**src/rtl/frost32_mem_arbiter_pkg.sv**
```systemverilog
// Shared types and encodings for the Frost32 memory arbiter: FSM states,
// request owners, access type/size encodings and the alignment rule.
package frost32_mem_arbiter_pkg;

    typedef enum logic [1:0] {StIdle, StBusy, StResp} MemArbState;
    typedef enum logic {OwnFetch, OwnData} MemArbOwner;

    localparam logic DiatRead  = 1'b0;
    localparam logic DiatWrite = 1'b1;

    localparam logic [1:0] Dias32 = 2'd0;
    localparam logic [1:0] Dias16 = 2'd1;
    localparam logic [1:0] Dias8  = 2'd2;

    function automatic logic is_misaligned(input logic [1:0] size, input logic [1:0] addr_lo);
        return ((size == Dias32) && (addr_lo != 2'b00)) ||
               ((size == Dias16) && addr_lo[0]);
    endfunction

endpackage

```
**src/rtl/frost32_starve_counter.sv**
```systemverilog
// Saturating count of consecutive fetch losses; at_limit forces the next
// contested grant to the fetch side.
module frost32_starve_counter #(
    parameter int unsigned LIMIT = 4
) (
    input  logic clk,
    input  logic rst,
    input  logic inc,
    input  logic clr,
    output logic at_limit
);

    localparam int unsigned CNT_W = (LIMIT < 1) ? 1 : $clog2(LIMIT + 1);

    logic [CNT_W-1:0] cnt;

    assign at_limit = (cnt == CNT_W'(LIMIT));

    always_ff @(posedge clk or posedge rst) begin
        if (rst) begin
            cnt <= '0;
        end else if (clr) begin
            cnt <= '0;
        end else if (inc && !at_limit) begin
            cnt <= cnt + 1'b1;
        end
    end

endmodule

```
**src/rtl/frost32_mem_arbiter.sv**
```systemverilog
// Arbitrates the single Frost32 memory port between instruction fetch and
// load/store, latches the winner onto the bus and returns a one-cycle done.
module frost32_mem_arbiter
    import frost32_mem_arbiter_pkg::*;
#(
    parameter int unsigned ADDR_WIDTH   = 32,
    parameter int unsigned DATA_WIDTH   = 32,
    parameter int unsigned STARVE_LIMIT = 4
) (
    input  logic                  clk,
    input  logic                  rst,
    input  logic                  fetch_req,
    input  logic [ADDR_WIDTH-1:0] fetch_addr,
    output logic                  fetch_done,
    output logic [DATA_WIDTH-1:0] fetch_rdata,
    input  logic                  data_req,
    input  logic [ADDR_WIDTH-1:0] data_addr,
    input  logic                  data_we,
    input  logic [1:0]            data_size,
    input  logic [DATA_WIDTH-1:0] data_wdata,
    output logic                  data_done,
    output logic [DATA_WIDTH-1:0] data_rdata,
    output logic                  data_misaligned,
    output logic                  mem_req,
    output logic [ADDR_WIDTH-1:0] mem_addr,
    output logic                  mem_we,
    output logic [1:0]            mem_size,
    output logic [DATA_WIDTH-1:0] mem_wdata,
    input  logic [DATA_WIDTH-1:0] mem_rdata,
    input  logic                  mem_ack,
    output logic                  busy
);

    MemArbState state, state_next;
    MemArbOwner owner;

    logic at_limit;
    logic fetch_wins;
    logic data_wins;
    logic data_bad;
    logic starve_inc;
    logic starve_clr;

    frost32_starve_counter #(
        .LIMIT(STARVE_LIMIT)
    ) u_starve (
        .clk     (clk),
        .rst     (rst),
        .inc     (starve_inc),
        .clr     (starve_clr),
        .at_limit(at_limit)
    );

    assign busy = (state != StIdle);

    always_comb begin
        fetch_wins = fetch_req && (!data_req || at_limit);
        data_wins  = data_req && !fetch_wins;
        data_bad   = is_misaligned(data_size, data_addr[1:0]);
        starve_inc = (state == StIdle) && fetch_req && data_wins;
        starve_clr = (state == StIdle) && fetch_wins;
        state_next = state;
        unique case (state)
            StIdle: begin
                if (data_wins && data_bad) begin
                    state_next = StResp;
                end else if (fetch_wins || data_wins) begin
                    state_next = StBusy;
                end
            end
            StBusy: begin
                if (mem_ack) begin
                    state_next = StResp;
                end
            end
            StResp:  state_next = StIdle;
            default: state_next = StIdle;
        endcase
    end

    always_ff @(posedge clk or posedge rst) begin
        if (rst) begin
            state <= StIdle;
        end else begin
            state <= state_next;
        end
    end

    always_ff @(posedge clk or posedge rst) begin
        if (rst) begin
            owner           <= OwnFetch;
            mem_req         <= 1'b0;
            mem_addr        <= '0;
            mem_we          <= DiatRead;
            mem_size        <= Dias32;
            mem_wdata       <= '0;
            fetch_done      <= 1'b0;
            fetch_rdata     <= '0;
            data_done       <= 1'b0;
            data_rdata      <= '0;
            data_misaligned <= 1'b0;
        end else begin
            fetch_done      <= 1'b0;
            data_done       <= 1'b0;
            data_misaligned <= 1'b0;
            unique case (state)
                StIdle: begin
                    if (fetch_wins) begin
                        owner     <= OwnFetch;
                        mem_req   <= 1'b1;
                        mem_addr  <= fetch_addr;
                        mem_we    <= DiatRead;
                        mem_size  <= Dias32;
                        mem_wdata <= '0;
                    end else if (data_wins) begin
                        // Misaligned accesses are answered locally and never reach the bus.
                        if (data_bad) begin
                            data_done       <= 1'b1;
                            data_misaligned <= 1'b1;
                            data_rdata      <= '0;
                        end else begin
                            owner     <= OwnData;
                            mem_req   <= 1'b1;
                            mem_addr  <= data_addr;
                            mem_we    <= data_we;
                            mem_size  <= data_size;
                            mem_wdata <= data_we ? data_wdata : '0;
                        end
                    end
                end
                StBusy: begin
                    if (mem_ack) begin
                        mem_req <= 1'b0;
                        if (owner == OwnFetch) begin
                            fetch_done  <= 1'b1;
                            fetch_rdata <= mem_rdata;
                        end else begin
                            data_done  <= 1'b1;
                            data_rdata <= mem_we ? '0 : mem_rdata;
                        end
                    end
                end
                default: ;
            endcase
        end
    end

endmodule
```
**config.mk**
```make
export PLATFORM = ihp-sg13g2
export DESIGN_NAME = frost32_mem_arbiter
export DESIGN_NICKNAME = d
export VERILOG_FILES = /design/src/rtl/frost32_mem_arbiter_pkg.sv /design/src/rtl/frost32_starve_counter.sv /design/src/rtl/frost32_mem_arbiter.sv
export SDC_FILE = /design/constraint.sdc
export NUM_CORES = 1
export LEC_CHECK = 0
export ABC_AREA = 1
export BUFFER_PORTS_ARGS = -buffer_cell sg13g2_buf_2
export CAP_MARGIN = 25
export CORE_MARGIN = 25
export CORE_UTILIZATION = 45
export DETAILED_ROUTE_END_ITERATION = 12
export PLACE_DENSITY = 0.74
export RECOVER_POWER = 100
export SYNTH_ARGS = -nofsm -noshare
export SYNTH_HDL_FRONTEND = slang
export SYNTH_SLANG_ARGS = --single-unit
export TNS_END_PERCENT = 1
```
**constraint.sdc**
```tcl
create_clock -name clk -period 3.5 [get_ports clk]
set_input_delay 0.35 -clock clk [delete_from_list [all_inputs] [get_ports clk]]
set_output_delay 0.35 -clock clk [all_outputs]
set_load 0.005 [all_outputs]
```
==> reports/qor.txt, run 1 <==
outcome = complete, but fails checks
violated checks = max-fanout violations
drt first pass iters = 4
YS warnings = 1
Final setup viols = 0
gr ovfl total = 0
Avg Cell Area, Syn = 15.6 um^2
fin crit share = 61.4%
Seq/Total Area, Yosys = 55.3%
Nets = 1303
height of the die = 217 um
skew final = 15.5 ps
area growth from synthesis to layout = 28.6%
leading area contributor after synthesis = dfrbpq_1
Synth Instances = 803
CP Data Arrival Time = 2380 ps
Hold Path Depth = 3
Worst-Skew Late Latency = 380 ps
IO Port Bufs = 271
Vias/cell = 5.10
post-CTS setup buffers = 0
H-tree depth = 5
n_diodes = 0
Yosys cell types = 21
most numerous cell in the Yosys netlist = inv_1
Critical Path Fanout Max = 8
minimum clock period after layout = 2150 ps
total power = 6.85 mW
Critical Path Most Common Cell = nand2_1
number of global-route vias before repair = 6277
vias = 6005
power density over the cells = 427 nW/um^2
GRT Resource Usage Total = 8.32%
max-fanout violation count = 1
crit path kind = register to register
largest net degree at the start of global routing = 17
share of the synthesized area in the top cell type = 55.3%
Worst EP required = 3730 ps
Setup crit end kind = register
IO Pins = 272
most frequent cells after synthesis = inv_1, dfrbpq_1, nand2_1
antenna-violating nets left = 0
Hold Path Class = primary input to register
Initial Util = 46.3%
slowest library cell on the worst path = nor2_1
Primary FF master, synth = dfrbpq_1
fillers = 1532
flops & latches, synth = 141
maximum capacitance violations = 0
first-pass GRT wire length = 44300 um
CTS tree = built
Max transition margin = 85.3%
GPL Wtd Cong = 0.601
Die ar. = 46900 um^2
CTS Buffer Depth = 3
clock buffer count from CTS = 49
Worst-Margin Slew = 368 ps
HPWL Detailed = 24200 um
Row Count = 43
Peak Freq = 0.465 GHz
WL final = 29400 um
Max Slew Vio Count = 0
clock sink count = 141
P_leak = 771 nW
RSZ-0062 raised after global routing = no
Cell Area, Synth = 12500 um^2
synth top area cells = dfrbpq_1, o21ai_1, nand2_1, inv_1, nand2_2
wire per inst = 25.0 um
Hold Violations, Final = 0
hold buffers post-CTS = 0
worst path cell trace = nor2_1 -> nand2_1 -> nand2_1 -> nand2_1 -> nand2_1 -> nand2_1 -> nor2_1 -> buf_1 -> buf_1 -> buf_1 -> buf_1 -> buf_1 -> nand2_1 -> o21ai_1
Tap Cells = 0
post-route setup TNS = 0 ps
core region area = 27000 um^2
initial drt markers = 316
share of layout cells above drive strength 1 = 17.1%
Worst path max stage delay = 230 ps
Peak supply drop = 0.0101 V
critical path launch point type = register
root buf cell = buf_8
initial antenna violation count = 0
Residual DRC = 0
post-CTS sizing = 0
Mapped Nets = 939
Die Width = 217 um
Reg clk slew, reported paths = 20 ps
R2R cell count = 14
## final cells by class
class | instances | area (um^2) | share of cell area [%]
Clock buffer | 49 | 1500 | 9.36
Clock inverter | 13 | 70.8 | 0.440
Inverter | 145 | 789 | 4.91
Multi-Input combinational cell | 466 | 3910 | 24.3
Sequential cell | 141 | 6910 | 43.0
Timing Repair Buffer | 364 | 2890 | 18.0
## flip-flops by register name, summed over array words and instances (netlist names)
| name | cells |
|---|---|
| state | 2 |
| mem_we | 1 |
| fetch_rdata | 32 |
| mem_size | 2 |
| data_done | 1 |
| mem_addr | 32 |
| u_starve.cnt | 3 |
| mem_wdata | 32 |
| mem_req | 1 |
| fetch_done | 1 |
| data_misaligned | 1 |
| owner | 1 |
| data_rdata | 32 |
## placed cells by master (no fill, tap or decap), drive strengths merged
cell	instances
nand2b	3
dfrbpq	141
nor2	76
nand4	32
a21oi	35
nand3b	1
buf	413
nor3	1
nor2b	33
a21o	2
o21ai	102
nand3	2
xnor2	1
nand2	178
inv	158
## kinds of logic after synthesis
logic type / synth area share [%]
and+or+nand+nor: 22.1
buffers and inverters: 12.3
DFF: 55.3
AOI/OAI and AO/OA: 10.2
xor gates and xnor gates: 0.116
## metrics by stage
step | cells | setup slack (ps) | cell area [um^2] | hold WS (ps) | utilization [%]
final | 1178 | 1350 | 16100 | 161 | 59.5
after global routing | 1178 | 1060 | 16100 | 116 | 59.5
after CTS | 1178 | 1640 | 16500 | 143 | 61.0
after detailed placement | 1116 | 1540 | 14900 | 279 | 55.1
after global placement | 1116 | 1610 | 14900 | 275 | 55.1
after floorplan | 803 | 536 | 12500 | 273 | -
## path summary, 6_finish.rpt
path / from / endpoint / slack [ps]
setup / recovery: u_starve.cnt[0]$_DFFE_PP0P_ / mem_addr[15]$_DFFE_PP0P_ / 1350
hold / removal: mem_rdata[17] / fetch_rdata[17]$_DFFE_PP0P_ / 160
setup reg to reg: u_starve.cnt[0]$_DFFE_PP0P_ / mem_addr[15]$_DFFE_PP0P_ / 1350
hold reg to reg: data_rdata[3]$_DFFE_PP0P_ / data_rdata[3]$_DFFE_PP0P_ / 280
max in group asynchronous: rst / data_rdata[10]$_DFFE_PP0P_ / 2230
min in group asynchronous: rst / mem_wdata[14]$_DFFE_PP0P_ / 280
## per-layer routing
metal	wire length, um	track usage, %	vias to the layer above
Metal3	14500	14.6	40
Metal5	0	0	-
Metal1	-	-	3332
Metal4	387	0.101	0
Metal2	14600	18.9	2633
## critical path, delay by kind of cell, from the launching register on
| kind | cells | cell delay (ps) |
|---|---|---|
| simple gates | 8 | 850 |
| compound gates | 1 | 40 |
| buf+inv | 5 | 920 |
| flops | 1 | 200 |
## power breakdown
part	switching, mW	internal, mW
registers	0.208	3.14
logic	0.965	0.594
clock network	0.581	1.36
total	1.75	5.10
Note: power is estimated with default switching activity, not from simulation.
==> run 2, diff against run 1 <==
- ABC_AREA: 1 -> 0
- PLACE_DENSITY: 0.74 -> 0.78
- clock period: 3.5 -> 1.88 ns (I/O delays scaled with it)
==> reports/qor.txt, run 2 <==
Critical Path Fanout Max = 8
Tap Cells = 0
Reg clk slew, reported paths = 30 ps
Worst path max stage delay = 420 ps
Avg Cell Area, Syn = 21.5 um^2
Yosys cell types = 26
Peak supply drop = 0.0156 V
max-fanout violation count = 1
Peak Freq = 0.647 GHz
Max Slew Vio Count = 0
Row Count = 41
wire per inst = 32.6 um
crit path kind = register to register
Vias/cell = 5.88
Final setup viols = 0
Hold Violations, Final = 0
minimum clock period after layout = 1550 ps
most frequent cells in the layout = buf_1, dfrbpq_1, buf_2
first-pass GRT wire length = 44700 um
leading area contributor after synthesis = dfrbpq_1
CP Data Arrival Time = 1790 ps
initial antenna violation count = 0
violated checks = max-fanout violations
total power = 13.0 mW
RSZ-0062 raised after global routing = no
R2R Path End = mem_addr[5]$_DFFE_PP0P_
post-route setup TNS = 0 ps
WL Metal4 = 1450 um
clock sink count = 141
drt first pass iters = 4
number of global-route vias before repair = 5804
share of the synthesized area in the top cell type = 59.8%
Critical Path Sink = mem_addr[5]$_DFFE_PP0P_
worst path cell trace = nand2b_1 -> o21ai_1 -> buf_1 -> mux2_1 -> mux2_1
P_leak = 676 nW
Worst-Margin Slew = 483 ps
maximum capacitance violations = 0
Primary FF master, synth = dfrbpq_1
R2R setup slack = 330 ps
synth top area cells = dfrbpq_1, mux2_1, o21ai_1, nand4_1, a22oi_1
largest net degree at the start of global routing = 17
IO Pins = 272
Synth Instances = 536
Max transition margin = 80.7%
Worst-Skew Late Latency = 370 ps
vias = 5571
Hold Path Class = primary input to register
n_diodes = 0
core region area = 24700 um^2
Worst EP required = 2120 ps
Die Width = 210 um
share of layout cells above drive strength 1 = 20.1%
gr ovfl total = 0
power density over the cells = 817 nW/um^2
fillers = 1203
fin crit share = 82.2%
Metal2 WL = 14200 um
HPWL Detailed = 23600 um
slowest library cell on the worst path = o21ai_1
YS warnings = 1
antenna-violating nets left = 0
CTS Buffer Depth = 3
IO Port Bufs = 271
post-CTS sizing = 0
Setup crit end kind = register
Seq/Total Area, Yosys = 59.8%
flops & latches, synth = 141
critical path launch point type = register
Initial Util = 46.8%
Residual DRC = 0
worst flop-to-flop path startpoint = u_starve.cnt[1]$_DFFE_PP0P_
Mapped Nets = 672
WL final = 30900 um
Nets = 1072
Critical Path Start = u_starve.cnt[1]$_DFFE_PP0P_
R2R cell count = 5
H-tree depth = 5
commonest non-fill, non-tap cell in the layout = buf_1
Cell Area, Synth = 11600 um^2
most frequent cells after synthesis = dfrbpq_1, mux2_1, o21ai_1
outcome = complete, but fails checks
initial drt markers = 325
area growth from synthesis to layout = 38.0%
CTS tree = built
root buf cell = buf_8
skew final = 4.48 ps
GRT Resource Usage Total = 9.08%
GPL Wtd Cong = 0.617
most numerous cell in the Yosys netlist = dfrbpq_1
clock buffer count from CTS = 49
Die ar. = 44200 um^2
Critical Path Most Common Cell = mux2_1
WL Metal3 = 15200 um
height of the die = 210 um
## run 2: cell count changes in the layout (fill, tap and decap cells not counted), moves of 32 or more
cell,delta
a22oi_1,+32
dlygate4sd3_1,+38
inv_1,-105
mux2_1,+99
nand2_1,-124
nor2_1,-72
## run 2: per-layer routing
| layer | up-vias | part of all wire [%] | track usage [%] |
|---|---|---|---|
| Metal3 | 172 | 49 | 16.0 |
| Metal2 | 2574 | 46 | 20.0 |
| Metal5 | - | 0 | 0 |
| Metal1 | 2825 | - | - |
| Metal4 | 0 | 4.7 | 0.714 |
## run 2: logic make-up (layout without fill, tap and decap cells)
family / count (synthesis) / in the layout / share of synthesized area, %
simple gates: 94 / 94 / 7.46
compound gates: 115 / 115 / 9.70
flops: 141 / 141 / 59.8
mux: 99 / 99 / 15.6
buf+inv: 87 / 498 / 7.48
## run 2: per-stage QoR
| stage | instance area [um^2] | setup WS [ps] | utilization (%) | hold slack [ps] | instances |
|---|---|---|---|---|---|
| 4_1_cts | 16200 | 380 | 65.6 | 0.474 | 946 |
| 5_1_grt | 15900 | 185 | 64.6 | 1.88 | 947 |
| 3_5_place_dp | 14000 | 366 | 56.7 | 290 | 847 |
| 2_1_floorplan | 11600 | 255 | - | 284 | 536 |
| 6_report | 15900 | 334 | 64.6 | 24.9 | 947 |
| 3_3_place_gp | 14000 | 404 | 56.7 | 288 | 847 |
## run 2: what timing repair did
action	4_1_cts	5_1_grt
setup buffers	0	0
hold endpoints to repair	37	1
hold buffers	37	1
## run 2: worst min path at each step
stage	start	endpoint	slack, ps	cells past startpoint
after detailed placement	mem_wdata[11]$_DFFE_PP0P_	mem_wdata[11]$_DFFE_PP0P_	290	2
final	mem_rdata[4]	fetch_rdata[4]$_DFFE_PP0P_	20	2
after floorplan	mem_wdata[0]$_DFFE_PP0P_	mem_wdata[0]$_DFFE_PP0P_	280	2
after global routing	mem_rdata[4]	fetch_rdata[4]$_DFFE_PP0P_	2	2
after CTS	mem_rdata[23]	fetch_rdata[23]$_DFFE_PP0P_	0.5	2
after global placement	mem_wdata[29]$_DFFE_PP0P_	mem_wdata[29]$_DFFE_PP0P_	290	2
## run 2: cell type report
type                       instances  area, um^2  share of cell area (%)
sequential                       141        6910                    43.3
timing repair buffer             396        3470                    21.8
clock buffer                      49        1500                    9.43
inverter                          40         218                    1.37
clock inverter                    13        70.8                   0.444
multi-input combinational        308        3770                    23.7
## run 2: critical path, delay by kind of cell, from the launching register on
kind | cells | cell delay (ps)
multiplexers | 2 | 330
buffers and inverters | 1 | 300
flip-flops | 1 | 220
AND/OR/NAND/NOR | 1 | 150
AO/OA/AOI/OAI | 1 | 420
## run 2: where the power goes
part | switching, mW | total (mW) | internal (mW)
Clock | 1.07 | 3.61 | 2.54
Sequential | 0.506 | 6.45 | 5.94
Combinational | 1.48 | 2.97 | 1.48
